This run uses the IHP SG13G2 PDK with a modified .lib file. The gates' delay, capacitance and power values were changed, so the results differ from those of the original IHP SG13G2. The other PDK files (.lef, .gds, wire RC) are unchanged.

<file path="src/rtl/conf_int_mac_seq_apx.sv">
// Configurable-precision unsigned multiply-accumulate engine.
// Streams len masked operand pairs through a 2-stage multiply pipeline onto a latched bias.
module conf_int_mac_seq_apx #(
  parameter int OP_BITWIDTH        = 16,
  parameter int DATA_PATH_BITWIDTH = 16,
  parameter int ACC_BITWIDTH       = 40,
  parameter int LEN_BITWIDTH       = 8,
  parameter int SATURATE           = 1,
  localparam int PREC_W            = $clog2(DATA_PATH_BITWIDTH + 1)
) (
  input  logic                          clk,
  input  logic                          racc,
  input  logic                          start,
  input  logic [LEN_BITWIDTH-1:0]       len,
  input  logic [PREC_W-1:0]             prec,
  input  logic [ACC_BITWIDTH-1:0]       acc_init,
  input  logic                          in_valid,
  output logic                          in_ready,
  input  logic [DATA_PATH_BITWIDTH-1:0] a,
  input  logic [DATA_PATH_BITWIDTH-1:0] b,
  output logic                          out_valid,
  input  logic                          out_ready,
  output logic [ACC_BITWIDTH-1:0]       d,
  output logic                          ovf,
  output logic                          busy
);

  localparam int DW = DATA_PATH_BITWIDTH;
  localparam int PW = 2 * DATA_PATH_BITWIDTH;
  localparam int AW = ACC_BITWIDTH;

  typedef enum logic [1:0] {IDLE, RUN, DRAIN, DONE} state_t;

  state_t                  state;
  logic [LEN_BITWIDTH-1:0] remaining;
  logic [PREC_W-1:0]       k_reg;
  logic [PREC_W-1:0]       k_in;
  logic [DW-1:0]           op_mask;
  logic [AW-1:0]           bias_mask;
  logic [DW-1:0]           a_q;
  logic [DW-1:0]           b_q;
  logic                    v1;
  logic [PW-1:0]           prod;
  logic                    v2;
  logic [AW-1:0]           acc;
  logic [AW:0]             sum;
  logic                    accept;

  // k = number of low bits discarded per operand for the incoming job
  always_comb begin
    k_in = '0;
    if (prec == '0 || int'(prec) > DW)
      k_in = PREC_W'(DW - OP_BITWIDTH);
    else
      k_in = PREC_W'(DW) - prec;
  end

  for (genvar gi = 0; gi < DW; gi++) begin : g_op_mask
    assign op_mask[gi] = (gi >= int'(k_reg));
  end

  for (genvar gi = 0; gi < AW; gi++) begin : g_bias_mask
    assign bias_mask[gi] = (gi >= 2 * int'(k_in));
  end

  assign in_ready = (state == RUN) && (remaining != '0);
  assign accept   = in_valid && in_ready;
  assign busy     = (state != IDLE);
  assign sum      = {1'b0, acc} + (AW+1)'(prod);

  always_ff @(posedge clk or negedge racc) begin
    if (!racc) begin
      state     <= IDLE;
      remaining <= '0;
      k_reg     <= '0;
      a_q       <= '0;
      b_q       <= '0;
      v1        <= 1'b0;
      prod      <= '0;
      v2        <= 1'b0;
      acc       <= '0;
      d         <= '0;
      out_valid <= 1'b0;
      ovf       <= 1'b0;
    end else begin
      v1 <= accept;
      if (accept) begin
        a_q <= a & op_mask;
        b_q <= b & op_mask;
      end

      v2 <= v1;
      if (v1)
        prod <= PW'(a_q) * PW'(b_q);

      // once saturated, further adds keep carrying out, so the clamp holds
      if (v2) begin
        if (sum[AW]) begin
          ovf <= 1'b1;
          acc <= (SATURATE != 0) ? '1 : sum[AW-1:0];
        end else begin
          acc <= sum[AW-1:0];
        end
      end

      case (state)
        IDLE: begin
          if (start) begin
            remaining <= len;
            k_reg     <= k_in;
            acc       <= acc_init & bias_mask;
            ovf       <= 1'b0;
            if (len == '0) begin
              d         <= acc_init & bias_mask;
              out_valid <= 1'b1;
              state     <= DONE;
            end else begin
              state <= RUN;
            end
          end
        end
        RUN: begin
          if (accept) begin
            remaining <= remaining - 1'b1;
            if (remaining == LEN_BITWIDTH'(1))
              state <= DRAIN;
          end
        end
        DRAIN: begin
          // pipeline empty means the last product has landed in acc
          if (!v1 && !v2) begin
            d         <= acc;
            out_valid <= 1'b1;
            state     <= DONE;
          end
        end
        DONE: begin
          if (out_ready) begin
            out_valid <= 1'b0;
            state     <= IDLE;
          end
        end
        default: state <= IDLE;
      endcase
    end
  end

endmodule
</file>
<file path="config.mk">
export PLATFORM = ihp-sg13g2
export DESIGN_NAME = conf_int_mac_seq_apx
export DESIGN_NICKNAME = d
export VERILOG_FILES = /design/src/rtl/conf_int_mac_seq_apx.sv
export SDC_FILE = /design/constraint.sdc
export NUM_CORES = 1
export LEC_CHECK = 0
export BUFFER_PORTS_ARGS = -buffer_cell sg13g2_buf_2
export CORE_UTILIZATION = 52
export CTS_BUF_LIST = sg13g2_buf_4
export CTS_CLUSTER_SIZE = 4
export DETAILED_ROUTE_END_ITERATION = 6
export HOLD_SLACK_MARGIN = 0.05
export LIB_FILES = /design/modified/sg13g2_stdcell_typ_1p20V_25C.lib
export PLACE_DENSITY = 0.74
export SLEW_MARGIN = 40
export SYNTH_ARGS = -nofsm -noshare
export SYNTH_HDL_FRONTEND = slang
export SYNTH_SLANG_ARGS = --single-unit
</file>
<file path="constraint.sdc">
create_clock -name clk -period 3.65 [get_ports clk]
set_input_delay 0.1825 -clock clk [delete_from_list [all_inputs] [get_ports clk]]
set_output_delay 0.1825 -clock clk [all_outputs]
set_load 0.01 [all_outputs]
</file>
<file path="ihp-sg13g2_excerpts/config.mk">
# From ihp-sg13g2/config.mk (excerpt)
# A value set with ?= is a default, which the design's own settings replace.
export DONT_USE_CELLS += \
sg13g2_lgcp_1 \
sg13g2_sighold \
sg13g2_slgcp_1 \
sg13g2_dfrbp_2
export IO_PLACER_V ?= Metal2
export IO_PLACER_H ?= Metal3
export CORE_MARGIN ?= 17.5
export PLACE_DENSITY ?= 0.65
export MIN_ROUTING_LAYER    ?= Metal2
export MAX_ROUTING_LAYER    ?= Metal5
</file>
<file path="ihp-sg13g2_excerpts/tech.lef">
# From ihp-sg13g2/lef/sg13g2_tech.lef (excerpt)
LAYER Metal2
  TYPE ROUTING ;
  DIRECTION VERTICAL ;
  PITCH 0.48 ;
  WIDTH 0.20 ;
END Metal2
LAYER Metal3
  TYPE ROUTING ;
  DIRECTION HORIZONTAL ;
  PITCH 0.42 ;
  WIDTH 0.20 ;
END Metal3
LAYER Metal4
  TYPE ROUTING ;
  DIRECTION VERTICAL ;
  PITCH 0.48 ;
  WIDTH 0.20 ;
END Metal4
LAYER Metal5
  TYPE ROUTING ;
  DIRECTION HORIZONTAL ;
  PITCH 0.42 ;
  WIDTH 0.20 ;
END Metal5
# From ihp-sg13g2/lef/sg13g2_stdcell.lef (excerpt)
SITE CoreSite
  CLASS CORE ;
  SIZE 0.48 BY 3.78 ;
END CoreSite
</file>
<file path="ihp-sg13g2_excerpts/setRC.tcl">
# From ihp-sg13g2/setRC.tcl (excerpt)
# Resistance in kohm and capacitance in pF, per um of wire. Final timing uses extracted values instead.
set_layer_rc -layer Metal2 -resistance 2.53519E-03 -capacitance 1.69121E-04
set_layer_rc -layer Metal3 -resistance 1.54329E-03 -capacitance 1.82832E-04
set_layer_rc -layer Metal4 -resistance 6.31424E-04 -capacitance 1.66454E-04
set_layer_rc -layer Metal5 -resistance 6.84051E-04 -capacitance 8.57431E-05
set_wire_rc -signal -resistance 2.07259E-03 -capacitance 1.73072E-04
set_wire_rc -clock -resistance 2.48603E-03 -capacitance 1.44812E-04
</file>
<file path="ihp-sg13g2_excerpts/modified/cells.lib">
/* modified .lib (not the original values) */
/* Excerpt of the modified library that the flow read. It holds, for a selection of cell families,
   the type with the most instances after synthesis (run 1). It also covers part of the worst setup
   path after layout (run 1). Delay tables are given for some arcs of that path, cut to the rows and
   columns near its slews and loads. Of an arc's conditions, only those that set its delay on the
   path are kept. The other tables are samples, cut to their first index points. Everything else is
   left out. */
/* /design/modified/sg13g2_stdcell_typ_1p20V_25C.lib (modified) */
library (sg13g2_stdcell_typ_1p20V_25C) {
  delay_model : table_lookup;
  capacitive_load_unit (1,pf);
  leakage_power_unit : "1pW";
  time_unit : "1ns";
  voltage_unit : "1V";
  input_threshold_pct_fall : 50;
  input_threshold_pct_rise : 50;
  nom_voltage : 1.2;
  output_threshold_pct_fall : 50;
  output_threshold_pct_rise : 50;
  slew_lower_threshold_pct_fall : 20;
  slew_lower_threshold_pct_rise : 20;
  slew_upper_threshold_pct_fall : 80;
  slew_upper_threshold_pct_rise : 80;
  power_lut_template (POWER_7x7ds1) {
    variable_1 : input_transition_time;
    variable_2 : total_output_net_capacitance;
  }
  lu_table_template (TIMING_DELAY_7x7ds1) {
    variable_1 : input_net_transition;
    variable_2 : total_output_net_capacitance;
  }
  power_lut_template (passive_POWER_7x1ds1) {
    variable_1 : input_transition_time;
  }
  cell (sg13g2_a21oi_1) {
    area : 9.072;
    cell_leakage_power : 154.544;
    pin (Y) {
      direction : "output";
      function : "!((A1*A2)+B1)";
      max_capacitance : 0.3;
    }
    pin (A1) {
      direction : "input";
      capacitance : 0.00346601;
    }
    pin (A2) {
      direction : "input";
      capacitance : 0.00350691;
    }
    pin (B1) {
      direction : "input";
      capacitance : 0.00331003;
    }
  }
  cell (sg13g2_a22oi_1) {
    area : 10.8486;
    pin (Y) {
      direction : "output";
      function : "!((A1*A2)+(B1*B2))";
      max_capacitance : 0.3;
      timing () {
        related_pin : "A2";
        timing_sense : negative_unate;
        timing_type : combinational;
        when : "(A1 * B1)";
        cell_rise (TIMING_DELAY_7x7ds1) {
          index_1 ("0.0186, 0.0966, 0.174");
          index_2 ("0.001, 0.0234");
          values ( \
            "0.0374488, 0.117224", \
            "0.0557767, 0.13783", \
            "0.0672501, 0.155128" \
          );
        }
      }
    }
    pin (A1) {
      direction : "input";
      capacitance : 0.00356915;
    }
    pin (A2) {
      direction : "input";
      capacitance : 0.00356004;
    }
    pin (B1) {
      direction : "input";
      capacitance : 0.00349355;
    }
    pin (B2) {
      direction : "input";
      capacitance : 0.0034677;
    }
  }
  cell (sg13g2_and2_1) {
    area : 9.072;
    cell_leakage_power : 126.601;
    pin (X) {
      direction : "output";
      function : "(A*B)";
      max_capacitance : 0.3;
      timing () {
        related_pin : "A";
        timing_sense : positive_unate;
        timing_type : combinational;
        cell_rise (TIMING_DELAY_7x7ds1) {
          index_1 ("0.0186, 0.0966, 0.174");
          index_2 ("0.001, 0.0234");
          values ( \
            "0.0689494, 0.140485", \
            "0.102427, 0.174975", \
            "0.124395, 0.197803" \
          );
        }
      }
    }
    pin (A) {
      direction : "input";
      capacitance : 0.0031782;
    }
    pin (B) {
      direction : "input";
      capacitance : 0.00317015;
    }
  }
  cell (sg13g2_buf_1) {
    area : 7.2576;
    cell_leakage_power : 114.73;
    pin (X) {
      direction : "output";
      function : "A";
      max_capacitance : 0.3;
      timing () {
        related_pin : "A";
        timing_sense : positive_unate;
        timing_type : combinational;
        cell_fall (TIMING_DELAY_7x7ds1) {
          index_1 ("0.0186, 0.0966");
          index_2 ("0.001, 0.0234");
          values ( \
            "0.0353079, 0.072287", \
            "0.0572725, 0.0952311" \
          );
        }
      }
    }
    pin (A) {
      direction : "input";
      capacitance : 0.00203705;
    }
  }
  cell (sg13g2_dfrbpq_1) {
    area : 48.9888;
    cell_leakage_power : 653.46;
    pin (Q) {
      direction : "output";
      function : "IQ";
      max_capacitance : 0.3;
    }
    pin (CLK) {
      direction : "input";
      capacitance : 0.0025758;
      internal_power () {
        rise_power (passive_POWER_7x1ds1) {
          index_1 ("0.0186, 0.0966");
          values ( \
            "0.0125934, 0.012153" \
          );
        }
      }
    }
    pin (D) {
      direction : "input";
      capacitance : 0.00132025;
    }
    pin (RESET_B) {
      direction : "input";
      capacitance : 0.00473059;
    }
    ff (IQ,IQN) {
      clear : "RESET_B'";
      clocked_on : "CLK";
      next_state : "D";
    }
  }
  cell (sg13g2_dfrbpq_2) {
    area : 50.8032;
    pin (Q) {
      direction : "output";
      function : "IQ";
      max_capacitance : 0.6;
      timing () {
        related_pin : "CLK";
        timing_sense : non_unate;
        timing_type : rising_edge;
        cell_rise (TIMING_DELAY_7x7ds1) {
          index_1 ("0.0186, 0.0966, 0.174");
          index_2 ("0.0468, 0.078");
          values ( \
            "0.179434, 0.212103", \
            "0.207589, 0.240233", \
            "0.226842, 0.259456" \
          );
        }
      }
    }
    pin (CLK) {
      direction : "input";
      capacitance : 0.00258453;
    }
    pin (D) {
      direction : "input";
      capacitance : 0.00132365;
    }
    pin (RESET_B) {
      direction : "input";
      capacitance : 0.00477157;
    }
    ff (IQ,IQN) {
      clear : "RESET_B'";
      clocked_on : "CLK";
      next_state : "D";
    }
  }
  cell (sg13g2_inv_1) {
    area : 5.4432;
    cell_leakage_power : 49.7725;
    pin (Y) {
      direction : "output";
      function : "!(A)";
      max_capacitance : 0.3;
      timing () {
        related_pin : "A";
        timing_sense : negative_unate;
        timing_type : combinational;
        cell_rise (TIMING_DELAY_7x7ds1) {
          index_1 ("0.0186, 0.0966, 0.174");
          index_2 ("0.001, 0.0234, 0.039");
          values ( \
            "0.0143953, 0.0594278, 0.0896959", \
            "0.0278834, 0.0891653, 0.120639", \
            "0.0346215, 0.112721, 0.147866" \
          );
        }
      }
    }
    pin (A) {
      direction : "input";
      capacitance : 0.00246601;
    }
  }
  cell (sg13g2_mux2_1) {
    area : 18.144;
    cell_leakage_power : 253.729;
    pin (X) {
      direction : "output";
      function : "(!S*A0)+(S*A1)";
      max_capacitance : 0.3;
      timing () {
        related_pin : "A1";
        timing_sense : positive_unate;
        timing_type : combinational;
        cell_rise (TIMING_DELAY_7x7ds1) {
          index_1 ("0.0186, 0.0966, 0.174");
          index_2 ("0.001, 0.0234");
          values ( \
            "0.0614011, 0.122161", \
            "0.0887104, 0.150828", \
            "0.107021, 0.171236" \
          );
        }
      }
    }
    pin (A0) {
      direction : "input";
      capacitance : 0.00255811;
    }
    pin (A1) {
      direction : "input";
      capacitance : 0.00265384;
    }
    pin (S) {
      direction : "input";
      capacitance : 0.00464629;
    }
  }
  cell (sg13g2_nand2_1) {
    area : 7.2576;
    cell_leakage_power : 70.6837;
    pin (Y) {
      direction : "output";
      function : "!(A*B)";
      max_capacitance : 0.3;
      timing () {
        related_pin : "B";
        timing_sense : negative_unate;
        timing_type : combinational;
        cell_rise (TIMING_DELAY_7x7ds1) {
          index_1 ("0.0186, 0.0966");
          index_2 ("0.001, 0.0234");
          values ( \
            "0.0201241, 0.0685801", \
            "0.0396998, 0.101439" \
          );
        }
      }
      internal_power () {
        related_pin : "B";
        rise_power (POWER_7x7ds1) {
          index_1 ("0.0186, 0.0966, 0.174");
          index_2 ("0.001, 0.0234, 0.039");
          values ( \
            "0.00201406, 0.00216639, 0.00214091", \
            "0.00185655, 0.00202584, 0.0020312", \
            "0.00197667, 0.00196217, 0.00200048" \
          );
        }
      }
    }
    pin (A) {
      direction : "input";
      capacitance : 0.00308795;
    }
    pin (B) {
      direction : "input";
      capacitance : 0.00318659;
    }
  }
  cell (sg13g2_nor2_1) {
    area : 7.2576;
    cell_leakage_power : 97.8497;
    pin (Y) {
      direction : "output";
      function : "!(A+B)";
      max_capacitance : 0.3;
      timing () {
        related_pin : "A";
        timing_sense : negative_unate;
        timing_type : combinational;
        cell_rise (TIMING_DELAY_7x7ds1) {
          index_1 ("0.0186, 0.0966, 0.174");
          index_2 ("0.001, 0.0234, 0.039");
          values ( \
            "0.0444648, 0.183292, 0.278458", \
            "0.0695472, 0.216282, 0.311768", \
            "0.0831761, 0.245068, 0.341772" \
          );
        }
      }
    }
    pin (A) {
      direction : "input";
      capacitance : 0.00255417;
    }
    pin (B) {
      direction : "input";
      capacitance : 0.00245201;
    }
  }
  cell (sg13g2_o21ai_1) {
    area : 9.072;
    cell_leakage_power : 135.505;
    pin (Y) {
      direction : "output";
      function : "!((A1+A2)*B1)";
      max_capacitance : 0.3;
      timing () {
        related_pin : "A2";
        timing_sense : negative_unate;
        timing_type : combinational;
        cell_fall (TIMING_DELAY_7x7ds1) {
          index_1 ("0.0186, 0.0966, 0.174, 0.3294");
          index_2 ("0.001, 0.0234, 0.039");
          values ( \
            "0.0330308, 0.112285, 0.166202", \
            "0.0525551, 0.141742, 0.196356", \
            "0.0632279, 0.166028, 0.22323", \
            "0.0758535, 0.205136, 0.269225" \
          );
        }
      }
    }
    pin (A1) {
      direction : "input";
      capacitance : 0.00424815;
    }
    pin (A2) {
      direction : "input";
      capacitance : 0.00420916;
    }
    pin (B1) {
      direction : "input";
      capacitance : 0.00404413;
    }
  }
  cell (sg13g2_or2_1) {
    area : 9.072;
    cell_leakage_power : 126.385;
    pin (X) {
      direction : "output";
      function : "(A+B)";
      max_capacitance : 0.3;
    }
    pin (A) {
      direction : "input";
      capacitance : 0.00308594;
    }
    pin (B) {
      direction : "input";
      capacitance : 0.0028714;
    }
  }
  cell (sg13g2_or4_1) {
    area : 14.5152;
    pin (X) {
      direction : "output";
      function : "(A+B+C+D)";
      max_capacitance : 0.3;
      timing () {
        related_pin : "B";
        timing_sense : positive_unate;
        timing_type : combinational;
        cell_fall (TIMING_DELAY_7x7ds1) {
          index_1 ("0.0186, 0.0966");
          index_2 ("0.001, 0.0234, 0.039");
          values ( \
            "0.190391, 0.281671, 0.32497", \
            "0.218244, 0.309688, 0.353177" \
          );
        }
      }
    }
    pin (A) {
      direction : "input";
      capacitance : 0.00323481;
    }
    pin (B) {
      direction : "input";
      capacitance : 0.00312144;
    }
    pin (C) {
      direction : "input";
      capacitance : 0.00308049;
    }
    pin (D) {
      direction : "input";
      capacitance : 0.00297786;
    }
  }
  cell (sg13g2_xnor2_1) {
    area : 14.5152;
    cell_leakage_power : 231.773;
    pin (Y) {
      direction : "output";
      function : "!(A^B)";
      max_capacitance : 0.3;
      timing () {
        related_pin : "A";
        timing_sense : positive_unate;
        timing_type : combinational;
        when : "B";
        cell_rise (TIMING_DELAY_7x7ds1) {
          index_1 ("0.0966, 0.174");
          index_2 ("0.001, 0.0234, 0.039");
          values ( \
            "0.11534, 0.191889, 0.240143", \
            "0.138867, 0.216649, 0.265089" \
          );
        }
      }
      internal_power () {
        related_pin : "B";
        rise_power (POWER_7x7ds1) {
          index_1 ("0.0186, 0.0966, 0.174");
          index_2 ("0.001, 0.0234");
          values ( \
            "0.0120911, 0.0120408", \
            "0.0115786, 0.0118182", \
            "0.011587, 0.0118394" \
          );
        }
      }
    }
    pin (A) {
      direction : "input";
      capacitance : 0.00640884;
    }
    pin (B) {
      direction : "input";
      capacitance : 0.00580067;
    }
  }
}
</file>
Results with the modified .lib:
Word level (Yosys, flattened, before mapping):

Cells that the tools add are included.

* flip-flop bits (word level): 163
* output and inout port bits: 44

* $add $sub $neg: 3
* multipliers: 1
* order comparisons: 57
* eq/ne operators: 10
* muxes and demuxes: 28
* bitwise gates (word level): 3
* reduce and logical (&&, ||, !) cells: 19

Operators by type and width (count)
* two-way mux 40 bit: 7
* >= comparator 5 x 6 -> 1 bit, first input constant: 16
* one-hot mux 40 bit (2 select lines): 1
* >= comparator 4 x 6 -> 1 bit, first input constant: 8
* >= comparator 6 bit, first input constant: 8
* adder 40 x 32 -> 41 bit: 1
* bitwise AND 40 bit: 1
* >= comparator 4 x 5 -> 1 bit, first input constant: 8
* bitwise AND 16 bit: 2
* multiplier 16 x 16 -> 32 bit: 1
* >= comparator 3 x 6 -> 1 bit, first input constant: 4
* >= comparator 3 x 5 -> 1 bit, first input constant: 4
* two-way mux 8 bit: 2
* one-hot mux 8 bit (2 select lines): 1
* >= comparator 1 x 6 -> 1 bit, first input constant: 2
* >= comparator 2 x 6 -> 1 bit, first input constant: 2
* two-way mux 2 bit: 6
* >= comparator 1 x 5 -> 1 bit, first input constant: 2
* >= comparator 2 x 5 -> 1 bit, first input constant: 2
* inequality test 2 bit, second input constant: 5
* AND reduction 5 bit: 2
* equality test 8 x 1 -> 1 bit, second input constant: 1
* logical NOT 8 bit: 1
* two-way mux 1 bit: 8
* 20 further kinds: 26

Longest topological paths before layout:

Gate-level depths: netlist (run 1).

* depth in word-level cells: 8
* mapped depth: 35
* gate-level depth less buffers: 27

Worst setup path before layout (run 1):

OpenSTA, ideal clock, no wires.

* path kind: register -> register
* start point: register b_q[11]
* end point: register prod[30]
* library setup time: 90 ps
* arrival time: 3321 ps
* required time: 3560 ps
* slack: 239 ps
* cell stages (with the launch flop): 29
* clock period less this slack: 3411 ps
* path through: dfrbpq_1 > buf_16 > nand2_2 > xnor2_1 > xnor2_1 > xnor2_1 > xnor2_1 > xnor2_1 > xor2_1 > xnor2_1 > xnor2_1 > xnor2_1 > xor2_1 > xnor2_1 > nor2_2 > o21ai_1 > a21oi_2 > nor3_2 > o21ai_1 > and3_1 > nand2b_1 > a22oi_1 > o21ai_1 > a21oi_2 > o21ai_1 > a221oi_1 > o21ai_1 > xor2_1 > mux2_1

* word-level cells in the longest chain between the ends: 1

RTL lines
* start, declared: line 41 `logic [DW-1:0] b_q;`
* start signal, assigned: line 89 `b_q <= b & op_mask;`
* multiplier 16 x 16 -> 32 bit: line 94 `prod <= PW'(a_q) * PW'(b_q);`
* end signal, assigned: line 94
* end, declared: line 43 `logic [PW-1:0] prod;`

No other way between the ends.
A chain may end at the register's enable or synchronous reset.

Final worst setup path (run 1):

* start point: register a_q[10]
* end point: register prod[26]

* word-level cells in the longest chain between the ends: 1

RTL lines
* start, declared: line 40 `logic [DW-1:0] a_q;`
* start signal, assigned: line 88 `a_q <= a & op_mask;`
* multiplier 16 x 16 -> 32 bit: line 94

No other way between the ends.

Use of the excerpt's cells after synthesis (run 1):

Cells by type
* nand2_1: count 462, area 3353.0 sq um
* xnor2_1: count 362, area 5254.5 sq um
* o21ai_1: count 354, area 3211.5 sq um
* a21oi_1: count 262, area 2376.9 sq um
* buf_1: count 261, area 1894.2 sq um
* nor2_1: count 261, area 1894.2 sq um
* dfrbpq_1: count 162, area 7936.2 sq um
* and2_1: count 110, area 997.9 sq um
* inv_1: count 92, area 500.8 sq um
* or2_1: count 76, area 689.5 sq um
* a22oi_1: count 69, area 748.6 sq um
* mux2_1: count 39, area 707.6 sq um
* or4_1: count 4, area 58.1 sq um
* other types (22): count 671, area 7778.3 sq um
* all cells: count 3185, area 37401.2 sq um

Worst setup path after layout (run 1), arc by arc:

Extracted parasitics: loads include the wires, and delays are computed at the effective capacitance, not at the whole load.

* path kind: register -> register
* clock arrival at the launching flip-flop: 0.2448 ns

Arc by arc
* dfrbpq_2: arc CLK to Q, edge in and out rise to rise, wire delay to the input 0.0000 ns, slew at the input 0.0350 ns, fanout 6, load capacitance 0.0471 pF, cell delay 0.1850 ns, output arrival 0.4297 ns
* buf_2: arc A to X, edge in and out rise to rise, wire delay to the input 0.0019 ns, slew at the input 0.0770 ns, fanout 6, load capacitance 0.0500 pF, cell delay 0.1066 ns, output arrival 0.5382 ns
* nand2_1: arc B to Y, edge in and out rise to fall, wire delay to the input 0.0004 ns, slew at the input 0.0728 ns, fanout 3, load capacitance 0.0190 pF, cell delay 0.1016 ns, output arrival 0.6403 ns
* xor2_1: arc A to X, edge in and out fall to rise, wire delay to the input 0.0003 ns, slew at the input 0.0914 ns, fanout 1, load capacitance 0.0074 pF, cell delay 0.1382 ns, output arrival 0.7787 ns
* xnor2_1: arc A to Y, edge in and out rise to rise, wire delay to the input 0.0001 ns, slew at the input 0.0997 ns, fanout 2, load capacitance 0.0078 pF, cell delay 0.1396 ns, output arrival 0.9184 ns
* buf_1: arc A to X, edge in and out rise to rise, wire delay to the input 0.0001 ns, slew at the input 0.1069 ns, fanout 4, load capacitance 0.0265 pF, cell delay 0.1074 ns, output arrival 1.0260 ns
* a21oi_1: arc A1 to Y, edge in and out rise to fall, wire delay to the input 0.0004 ns, slew at the input 0.0766 ns, fanout 1, load capacitance 0.0041 pF, cell delay 0.0460 ns, output arrival 1.0724 ns
* or4_1: arc B to X, edge in and out fall to fall, wire delay to the input 0.0000 ns, slew at the input 0.0377 ns, fanout 3, load capacitance 0.0163 pF, cell delay 0.2594 ns, output arrival 1.3318 ns
* a21o_1: arc A2 to X, edge in and out fall to fall, wire delay to the input 0.0003 ns, slew at the input 0.0901 ns, fanout 3, load capacitance 0.0127 pF, cell delay 0.0995 ns, output arrival 1.4316 ns
* nand2_1: arc B to Y, edge in and out fall to rise, wire delay to the input 0.0000 ns, slew at the input 0.0336 ns, fanout 1, load capacitance 0.0076 pF, cell delay 0.0388 ns, output arrival 1.4704 ns
* xnor2_1: arc B to Y, edge in and out rise to rise, wire delay to the input 0.0001 ns, slew at the input 0.0365 ns, fanout 1, load capacitance 0.0054 pF, cell delay 0.0986 ns, output arrival 1.5691 ns
* buf_2: arc A to X, edge in and out rise to rise, wire delay to the input 0.0001 ns, slew at the input 0.0892 ns, fanout 2, load capacitance 0.0146 pF, cell delay 0.0743 ns, output arrival 1.6434 ns
* (+12 left out)
* buf_1: arc A to X, edge in and out fall to fall, wire delay to the input 0.0000 ns, slew at the input 0.0722 ns, fanout 1, load capacitance 0.0041 pF, cell delay 0.0556 ns, output arrival 2.8329 ns
* a21oi_1: arc A2 to Y, edge in and out fall to rise, wire delay to the input 0.0000 ns, slew at the input 0.0163 ns, fanout 1, load capacitance 0.0061 pF, cell delay 0.0514 ns, output arrival 2.8843 ns
* o21ai_1: arc A2 to Y, edge in and out rise to fall, wire delay to the input 0.0001 ns, slew at the input 0.0571 ns, fanout 1, load capacitance 0.0043 pF, cell delay 0.0550 ns, output arrival 2.9393 ns
* a22oi_1: arc A2 to Y, edge in and out fall to rise, wire delay to the input 0.0000 ns, slew at the input 0.0539 ns, fanout 2, load capacitance 0.0185 pF, cell delay 0.1086 ns, output arrival 3.0479 ns
* o21ai_1: arc A2 to Y, edge in and out rise to fall, wire delay to the input 0.0004 ns, slew at the input 0.1134 ns, fanout 1, load capacitance 0.0078 pF, cell delay 0.0827 ns, output arrival 3.1310 ns
* a21oi_2: arc A1 to Y, edge in and out fall to rise, wire delay to the input 0.0000 ns, slew at the input 0.0657 ns, fanout 3, load capacitance 0.0148 pF, cell delay 0.0608 ns, output arrival 3.1918 ns
* buf_1: arc A to X, edge in and out rise to rise, wire delay to the input 0.0002 ns, slew at the input 0.0527 ns, fanout 2, load capacitance 0.0080 pF, cell delay 0.0569 ns, output arrival 3.2489 ns
* buf_1: arc A to X, edge in and out rise to rise, wire delay to the input 0.0001 ns, slew at the input 0.0283 ns, fanout 1, load capacitance 0.0051 pF, cell delay 0.0442 ns, output arrival 3.2932 ns
* a21oi_1: arc A2 to Y, edge in and out rise to fall, wire delay to the input 0.0000 ns, slew at the input 0.0204 ns, fanout 1, load capacitance 0.0067 pF, cell delay 0.0418 ns, output arrival 3.3351 ns
* o21ai_1: arc A1 to Y, edge in and out fall to rise, wire delay to the input 0.0001 ns, slew at the input 0.0390 ns, fanout 1, load capacitance 0.0112 pF, cell delay 0.1228 ns, output arrival 3.4580 ns
* xnor2_1: arc B to Y, edge in and out rise to rise, wire delay to the input 0.0002 ns, slew at the input 0.1194 ns, fanout 1, load capacitance 0.0047 pF, cell delay 0.1308 ns, output arrival 3.5890 ns
* mux2_1: arc A1 to X, edge in and out rise to rise, wire delay to the input 0.0001 ns, slew at the input 0.0921 ns, fanout 1, load capacitance 0.0017 pF, cell delay 0.0890 ns, output arrival 3.6781 ns

* arrival time: 3.6781 ns
* required time: 3.8021 ns
* slack: 0.1240 ns

Results with the modified .lib:
==> flow_results.xml, run 1 <==
<?xml version="1.0" encoding="UTF-8"?>
<metrics>
  <group name="clock_tree">
    <metric name="clock-sinks" unit="">162</metric>
    <metric name="clk_transition_reported_paths" unit="ns">0.04</metric>
    <metric name="cts-buffers-inserted" unit="">49</metric>
    <metric name="tritoncts_clock_tree" unit="">done</metric>
    <metric name="cts_buffer_depth" unit="">3</metric>
    <metric name="clk-insertion-delay-late" unit="ns">0.25</metric>
    <metric name="ctsRootBufferMaster" unit="">buf_4</metric>
    <metric name="cts_htree_levels" unit="">5</metric>
  </group>
  <group name="placement">
    <metric name="dp_hpwl" unit="microns">69940</metric>
    <metric name="dpl.cell_count" unit="">3308</metric>
    <metric name="gp_congestion" unit="">0.5361</metric>
    <metric name="place.port_buffers" unit="">133</metric>
    <metric name="pre_cts_slack" unit="ns">-0.2183</metric>
  </group>
  <group name="timing">
    <metric name="holdWs" unit="ns">0.06722</metric>
    <metric name="report.final.slew_viol_count" unit="">0</metric>
    <metric name="max-slew-margin-rel" unit="%">83.71</metric>
    <metric name="timing_hold_violations_final" unit="">0</metric>
    <metric name="final_ws_setup" unit="ns">0.1240</metric>
    <metric name="fin_worst_skew" unit="ns">0.01513</metric>
    <metric name="period_share" unit="%">96.60</metric>
    <metric name="setup_violations" unit="">0</metric>
    <metric name="max_clock_freq" unit="GHz">0.2836</metric>
    <metric name="timing_worst_slew_pin_value" unit="ns">0.4084</metric>
    <metric name="fanout_violations" unit="">1</metric>
    <metric name="final.min_clock_period" unit="ns">3.526</metric>
  </group>
  <group name="critical_path">
    <metric name="path_max_fanout" unit="">6</metric>
    <metric name="data_arrival_time_of_the_worst_path" unit="ns">3.68</metric>
    <metric name="worst_ep_required_time" unit="ns">3.80</metric>
    <metric name="crit_path_max_incr_delay" unit="ns">0.26</metric>
    <metric name="critical_path.reg2reg.startpoint" unit="">a_q[10]</metric>
    <metric name="setup.worst_path.start_class" unit="">flop</metric>
    <metric name="rr_worst_depth" unit="">35</metric>
    <metric name="crit_start" unit="">a_q[10]</metric>
    <metric name="cp_num_buf_inv" unit="">9</metric>
    <metric name="r2r-end" unit="">prod[26]</metric>
    <metric name="worst_path_max_delay_cell" unit="">or4_1</metric>
    <metric name="critPathTopFamily" unit="">XOR/XNOR gates</metric>
    <metric name="rrSetupSlack" unit="ns">0.12</metric>
    <metric name="cpMostUsedCell" unit="">xnor2_1</metric>
    <metric name="setup.worst_path.class" unit="">reg -&gt; reg</metric>
    <metric name="end_kind" unit="">flop</metric>
  </group>
  <group name="floorplanning">
    <metric name="die_h" unit="microns">303.2</metric>
    <metric name="start_util" unit="%">52.78</metric>
    <metric name="core_area" unit="sq um">70870</metric>
    <metric name="ios" unit="">134</metric>
    <metric name="inserted_tap_cell_count" unit="">0</metric>
    <metric name="die_area" unit="sq um">91930</metric>
    <metric name="die_w" unit="microns">303.2</metric>
    <metric name="rows" unit="">70</metric>
  </group>
  <group name="grt">
    <metric name="grt_pass1_vias" unit="">20678</metric>
    <metric name="first_pass_grt_wire_length" unit="microns">132100</metric>
    <metric name="antenna_found_initial" unit="">0</metric>
    <metric name="grt_overflow_total" unit="">0</metric>
    <metric name="grt_max_degree" unit="">17</metric>
    <metric name="grtUsageTotal" unit="%">11.63</metric>
  </group>
  <group name="synth">
    <metric name="top_flip_flop_cell_by_instance_count_after_synthesis" unit="">dfrbpq_1</metric>
    <metric name="post_synth_top_area_share" unit="%">21.22</metric>
    <metric name="post_synth.cell_area_avg" unit="sq um">11.74</metric>
    <metric name="synthesis.yosys.warnings" unit="">1</metric>
    <metric name="sequential_fraction_of_the_synthesis_area" unit="%">21.22</metric>
    <metric name="synth.cell_area" unit="sq um">37400</metric>
    <metric name="synthCells" unit="">3185</metric>
    <metric name="synth.top_cells.by_area" unit="">dfrbpq_1 (21%), xnor2_1 (14%), nand2_1 (9.0%)</metric>
    <metric name="synth.largest_area_cell" unit="">dfrbpq_1</metric>
    <metric name="synth_cell_type_count" unit="">35</metric>
    <metric name="mappedNetlistNets" unit="">3275</metric>
    <metric name="ys_seq_elements" unit="">162</metric>
  </group>
  <group name="min_path">
    <metric name="holdCritStartpoint" unit="">a[5]</metric>
    <metric name="worst_hold_path.endpoint" unit="">a_q[5]</metric>
    <metric name="worst_hold_path.num_cells" unit="">3</metric>
    <metric name="class_of_the_tightest_hold_or_removal_check" unit="">in -&gt; reg</metric>
  </group>
  <group name="drt">
    <metric name="dr.pass1.iters" unit="">6</metric>
    <metric name="drc" unit="">0</metric>
    <metric name="viasPerCell" unit="">6.438</metric>
    <metric name="num_vias" unit="">23002</metric>
    <metric name="drt_first_iter_violations" unit="">1668</metric>
    <metric name="drt-wirelength-per-cell" unit="microns">24.57</metric>
    <metric name="ant_nets" unit="">0</metric>
    <metric name="postRouteWirelength" unit="microns">87770</metric>
  </group>
  <group name="layout">
    <metric name="num_antenna_cells" unit="">0</metric>
    <metric name="layout_top_registers" unit="">acc: 40 flops, d: 40 flops, prod: 32 flops</metric>
    <metric name="layout-drive-gt1-share" unit="%">10.24</metric>
    <metric name="layout.cells.non_filler" unit="">3573</metric>
    <metric name="fin_nets" unit="">3663</metric>
    <metric name="finish.utilization" unit="%">58.02</metric>
    <metric name="layout-area-overhead-vs-synth" unit="%">9.934</metric>
  </group>
  <group name="run">
    <metric name="maxCapViolations" unit="">0</metric>
  </group>
  <group name="status">
    <metric name="status" unit="">complete, but fails checks</metric>
    <metric name="violations" unit="">fanout limit</metric>
  </group>
</metrics>
==> worst reg2reg max path, delay by kind of cell (launching register included) <==
kind / cells / stage delay, ns
DFF: 1 / 0.18
buffers and inverters: 9 / 0.69
muxes: 1 / 0.09
and+or+nand+nor: 4 / 0.51
AOI/OAI and AO/OA: 13 / 0.92
xor gates and xnor gates: 8 / 1.05
==> placed cells by master (no fill, tap or decap), types with 108 or more instances in the layout <==
cell type,n
a21oi_1,260
and2_1,108
buf_1,379
buf_2,245
dfrbpq_1,144
nand2_1,453
nand3_1,120
nor2_1,258
o21ai_1,354
xnor2_1,362
xor2_1,128
==> what timing repair did <==
| item | in CTS | in global routing |
|---|---|---|
| setup endpoints to repair | 8 | 9 |
| resized for setup | 4 | 69 |
| pin swaps | 24 | 133 |
| hold buffers | 3 | 11 |
| hold endpoints to repair | 3 | 11 |
| setup buffers | 40 | 160 |
==> metal layers <==
| metal | routed length (microns) | up-vias | global-route usage (%) |
|---|---|---|---|
| Metal1 | - | 11424 | - |
| Metal2 | 42780 | 10428 | 29.04 |
| Metal3 | 37500 | 1134 | 18.04 |
| Metal4 | 7293 | 16 | 0.5761 |
| Metal5 | 202 | - | 0 |
==> worst max-delay path by stage <==
stage,endpoint,slack (ns),depth (start not counted)
2_1_floorplan,prod[30],0.24,28
3_3_place_gp,prod[30],-0.06,30
3_5_place_dp,prod[30],-0.22,29
4_1_cts,prod[30],0.002,31
5_1_grt,prod[26],-0.14,34
6_report,prod[26],0.12,35
==> final cells by class <==
type,instances,area (sq um)
clock inverters,2,10.89
fillers,4077,29750
repair buffers,649,5416
inverters,92,500.8
clock buffers,49,711.2
flip-flops and latches,162,7969
multi-input cells,2619,26510
==> cell families after synthesis <==
family / share of synthesized area (%)
AOI/OAI and AO/OA: 20.43
xor gates and xnor gates: 19.02
buffers and inverters: 8.242
DFF: 21.22
muxes: 1.892
and+or+nand+nor: 29.20
==> per-stage QoR <==
stage	area [sq um]	setup TNS, ns
after floorplan	37400	0
after global placement	38290	-0.06051
after detailed placement	38290	-0.7714
after CTS	39410	0
after global routing	41120	-0.4128
final	41120	0
==> cell usage after synthesis, types with 4 or more instances <==
| cell type | instances |
|---|---|
| nand2_1 | 462 |
| xnor2_1 | 362 |
| o21ai_1 | 354 |
| a21oi_1 | 262 |
| buf_1 | 261 |
| nor2_1 | 261 |
| dfrbpq_1 | 162 |
| xor2_1 | 128 |
| nand3_1 | 120 |
| and2_1 | 110 |
| inv_1 | 92 |
| or2_1 | 76 |
| a21o_1 | 74 |
| nand2b_1 | 71 |
| a22oi_1 | 69 |
| nor2b_1 | 46 |
| mux2_1 | 39 |
| nor3_1 | 37 |
| nand4_1 | 36 |
| buf_2 | 31 |
| and3_1 | 24 |
| a221oi_1 | 23 |
| nand3b_1 | 17 |
| buf_4 | 12 |
| or3_1 | 11 |
| nor4_1 | 10 |
| and4_1 | 9 |
| buf_8 | 6 |
| nand2_2 | 5 |
| nor2_2 | 4 |
| or4_1 | 4 |
Power of run 1 is left out: the tool's default activity adds up to more than one toggle a clock period on the data nets, which glitch-free logic cannot reach.
==> inputs of run 2 (changes only) <==
ABC_AREA = 1   (was not set)
Results with the modified .lib:
==> run 2 against run 1 <==
The flow still finishes with violations (fanout limit). Area after synthesis fell by 2.0%. Non-clock buffer count down 345. Worst setup slack improved by 0.60 ns. Die area is 1.7% lower. Worst hold slack got worse by 0.0018 ns.
==> flow_results.xml, run 2 <==
<?xml version="1.0" encoding="UTF-8"?>
<metrics>
  <group name="status">
    <metric name="status" unit="">complete, but fails checks</metric>
    <metric name="violations" unit="">fanout limit</metric>
  </group>
  <group name="critical_path">
    <metric name="path_max_fanout" unit="">8</metric>
    <metric name="crit_cells" unit="">34</metric>
    <metric name="worst_ep_required_time" unit="ns">3.80</metric>
    <metric name="rr_worst_depth" unit="">34</metric>
    <metric name="worst_path_max_delay_cell" unit="">xnor2_1</metric>
    <metric name="critPathTopFamily" unit="">simple AND/OR/NAND/NOR gates</metric>
    <metric name="data_arrival_time_of_the_worst_path" unit="ns">3.08</metric>
    <metric name="cp_num_buf_inv" unit="">4</metric>
    <metric name="setup.worst_path.class" unit="">reg -&gt; reg</metric>
    <metric name="setup.worst_path.start_class" unit="">flop</metric>
    <metric name="crit_path_max_incr_delay" unit="ns">0.22</metric>
    <metric name="end_kind" unit="">flop</metric>
    <metric name="cpMostUsedCell" unit="">nand2_2</metric>
  </group>
  <group name="pwr">
    <metric name="power.density_cell_area" unit="nW/um^2">475.4</metric>
    <metric name="switchingPower" unit="mW">7.567</metric>
    <metric name="intPower" unit="mW">10.27</metric>
    <metric name="comb_power_share" unit="%">68.2</metric>
    <metric name="max-vdd-ir-drop" unit="V">0.04411</metric>
    <metric name="sw_frac_of_total" unit="%">42.42</metric>
    <metric name="register_share_of_total_power" unit="%">26.1</metric>
    <metric name="p_leak" unit="nW">2251</metric>
    <metric name="power_frac_clock" unit="%">5.7</metric>
  </group>
  <group name="synth">
    <metric name="synthCells" unit="">3452</metric>
    <metric name="synth.largest_area_cell" unit="">dfrbpq_1</metric>
    <metric name="sequential_fraction_of_the_synthesis_area" unit="%">21.64</metric>
    <metric name="synth_top_cells_by_count" unit="">nand2_1 (863), inv_1 (563), a21oi_1 (312)</metric>
    <metric name="synth_cell_type_count" unit="">34</metric>
    <metric name="post_synth.cell_area_avg" unit="sq um">10.62</metric>
    <metric name="top_flip_flop_cell_by_instance_count_after_synthesis" unit="">dfrbpq_1</metric>
    <metric name="mappedNetlistNets" unit="">3542</metric>
    <metric name="post_synth_top_area_share" unit="%">21.64</metric>
    <metric name="synthesis.yosys.warnings" unit="">1</metric>
    <metric name="synth.most_common_cell" unit="">nand2_1</metric>
    <metric name="synth.cell_area" unit="sq um">36670</metric>
    <metric name="ys_seq_elements" unit="">162</metric>
    <metric name="synth.top_cells.by_area" unit="">dfrbpq_1 (22%), nand2_1 (17%), inv_1 (8.4%)</metric>
  </group>
  <group name="grt">
    <metric name="grt_pass1_vias" unit="">20002</metric>
    <metric name="grt_overflow_total" unit="">0</metric>
    <metric name="antenna_found_initial" unit="">0</metric>
    <metric name="first_pass_grt_wire_length" unit="microns">120000</metric>
    <metric name="grtUsageTotal" unit="%">10.77</metric>
    <metric name="grt_max_degree" unit="">17</metric>
  </group>
  <group name="timing">
    <metric name="setup_violations" unit="">0</metric>
    <metric name="final.min_clock_period" unit="ns">2.931</metric>
    <metric name="period_share" unit="%">80.30</metric>
    <metric name="timing_worst_slew_pin_value" unit="ns">0.3939</metric>
    <metric name="max-slew-margin-rel" unit="%">84.29</metric>
    <metric name="setup_tns" unit="ns">0</metric>
    <metric name="report.final.slew_viol_count" unit="">0</metric>
    <metric name="final_ws_setup" unit="ns">0.7191</metric>
    <metric name="holdWs" unit="ns">0.06545</metric>
    <metric name="setup_repair_after_global_routing_missed_its_margin" unit="">no</metric>
    <metric name="timing_hold_violations_final" unit="">0</metric>
    <metric name="fanout_violations" unit="">1</metric>
    <metric name="fin_worst_skew" unit="ns">0.02136</metric>
    <metric name="max_clock_freq" unit="GHz">0.3412</metric>
  </group>
  <group name="drt">
    <metric name="viasPerCell" unit="">5.818</metric>
    <metric name="drt-wirelength-per-cell" unit="microns">20.62</metric>
    <metric name="postRouteWirelength" unit="microns">74900</metric>
    <metric name="num_vias" unit="">21137</metric>
    <metric name="ant_nets" unit="">0</metric>
    <metric name="dr.pass1.iters" unit="">5</metric>
    <metric name="drc" unit="">0</metric>
    <metric name="drt_first_iter_violations" unit="">1204</metric>
  </group>
  <group name="placement">
    <metric name="dp_hpwl" unit="microns">62950</metric>
    <metric name="pre_cts_slack" unit="ns">0.7585</metric>
    <metric name="place.port_buffers" unit="">133</metric>
    <metric name="gp_congestion" unit="">0.4785</metric>
    <metric name="dpl.cell_count" unit="">3562</metric>
  </group>
  <group name="floorplanning">
    <metric name="die_w" unit="microns">300.6</metric>
    <metric name="core_area" unit="sq um">69110</metric>
    <metric name="ios" unit="">134</metric>
    <metric name="inserted_tap_cell_count" unit="">0</metric>
    <metric name="die_area" unit="sq um">90340</metric>
    <metric name="rows" unit="">69</metric>
    <metric name="start_util" unit="%">53.07</metric>
    <metric name="die_h" unit="microns">300.6</metric>
  </group>
  <group name="layout">
    <metric name="layout.cells.non_filler" unit="">3633</metric>
    <metric name="layout-drive-gt1-share" unit="%">7.514</metric>
    <metric name="layout-area-overhead-vs-synth" unit="%">2.301</metric>
    <metric name="layout_top_registers" unit="">acc: 40 flops, d: 40 flops, prod: 32 flops</metric>
    <metric name="layout_common_cells" unit="">nand2_1 (863), inv_1 (565), a21oi_1 (312)</metric>
    <metric name="fin_nets" unit="">3723</metric>
    <metric name="num_antenna_cells" unit="">0</metric>
    <metric name="finish.utilization" unit="%">54.29</metric>
    <metric name="mostFrequentLayoutCell" unit="">nand2_1</metric>
    <metric name="final.fill_count" unit="">4306</metric>
  </group>
  <group name="clock_tree">
    <metric name="cts_buffer_depth" unit="">3</metric>
    <metric name="cts_htree_levels" unit="">5</metric>
    <metric name="tritoncts_clock_tree" unit="">done</metric>
    <metric name="clk-insertion-delay-late" unit="ns">0.26</metric>
    <metric name="post-cts-setup-buffers" unit="">0</metric>
    <metric name="clock-sinks" unit="">162</metric>
    <metric name="ctsRootBufferMaster" unit="">buf_4</metric>
    <metric name="clk_transition_reported_paths" unit="ns">0.04</metric>
    <metric name="cts-buffers-inserted" unit="">49</metric>
  </group>
  <group name="min_path">
    <metric name="worst_hold_path.num_cells" unit="">3</metric>
    <metric name="class_of_the_tightest_hold_or_removal_check" unit="">in -&gt; reg</metric>
  </group>
  <group name="run">
    <metric name="maxCapViolations" unit="">0</metric>
  </group>
</metrics>
==> run 2: cell count changes in the layout (fill, tap and decap cells not counted), moves of 86 or more <==
cell,before,now
xnor2_1,362,185
xor2_1,128,42
o21ai_1,354,220
buf_1,379,151
buf_2,245,133
nand2_1,453,863
inv_1,94,565
nand3_1,120,284
==> run 2: worst min-delay path, cell delays in order <==
cell and delay [ns]:
buf_2 0.04, nand3_1 0.03, o21ai_1 0.04
==> run 2: kinds of logic after synthesis <==
logic type	synth area share [%]
AO/OA/AOI/OAI	18.01
XOR/XNOR	8.985
buffers and inverters	15.39
flip-flops	21.64
multiplexers	0.1484
AND/OR/NAND/NOR	35.82
==> run 2: power by group through the flow <==
stage          Sequential, mW  Clock [mW]  Combinational (mW)
2_1_floorplan            4.35           0                11.0
3_3_place_gp             4.67           0                11.9
3_5_place_dp             4.68           0                12.1
4_1_cts                  4.66        1.02                12.1
5_1_grt                  4.74        1.10                13.4
6_report                 4.66        1.01                12.2
==> run 2: layout make-up <==
cell class,instances,area (sq um),area share (%)
clock buffer,49,711.2,1.896
clock inverter,2,10.89,0.02902
inverter,573,3137,8.362
multi-input combinational,2543,23090,61.55
sequential,162,7936,21.15
timing repair buffer,304,2629,7.007
==> run 2: worst paths after layout <==
kind,from,end,slack [ns]
setup / recovery,b_q[5],prod[30],0.72
hold / removal,b[10],b_q[10],0.07
setup reg to reg,b_q[5],prod[30],0.72
hold reg to reg,ovf,ovf,0.20
max in group asynchronous,racc,prod[29],2.87
min in group asynchronous,racc,acc[36],0.11
==> run 2: metal layers <==
metal	vias up	routed length (microns)	GRT usage (%)
Metal4	2	4272	0.4390
Metal5	-	4	0
Metal2	9293	39360	26.99
Metal1	11276	-	-
Metal3	566	31260	16.69
==> run 2: metrics by stage <==
| step | instance area (sq um) | power (mW) |
|---|---|---|
| after floorplan | 36670 | 15.31 |
| after global placement | 36470 | 16.56 |
| after detailed placement | 36470 | 16.73 |
| after CTS | 37400 | 17.79 |
| after global routing | 37520 | 19.28 |
| final | 37520 | 17.84 |
==> run 2: repair_timing <==
action / CTS / global route
hold endpoints to repair: 13 / 7
hold buffers: 13 / 7
gates resized for setup: 0 / 0
Note: power is estimated with default switching activity, not from simulation.
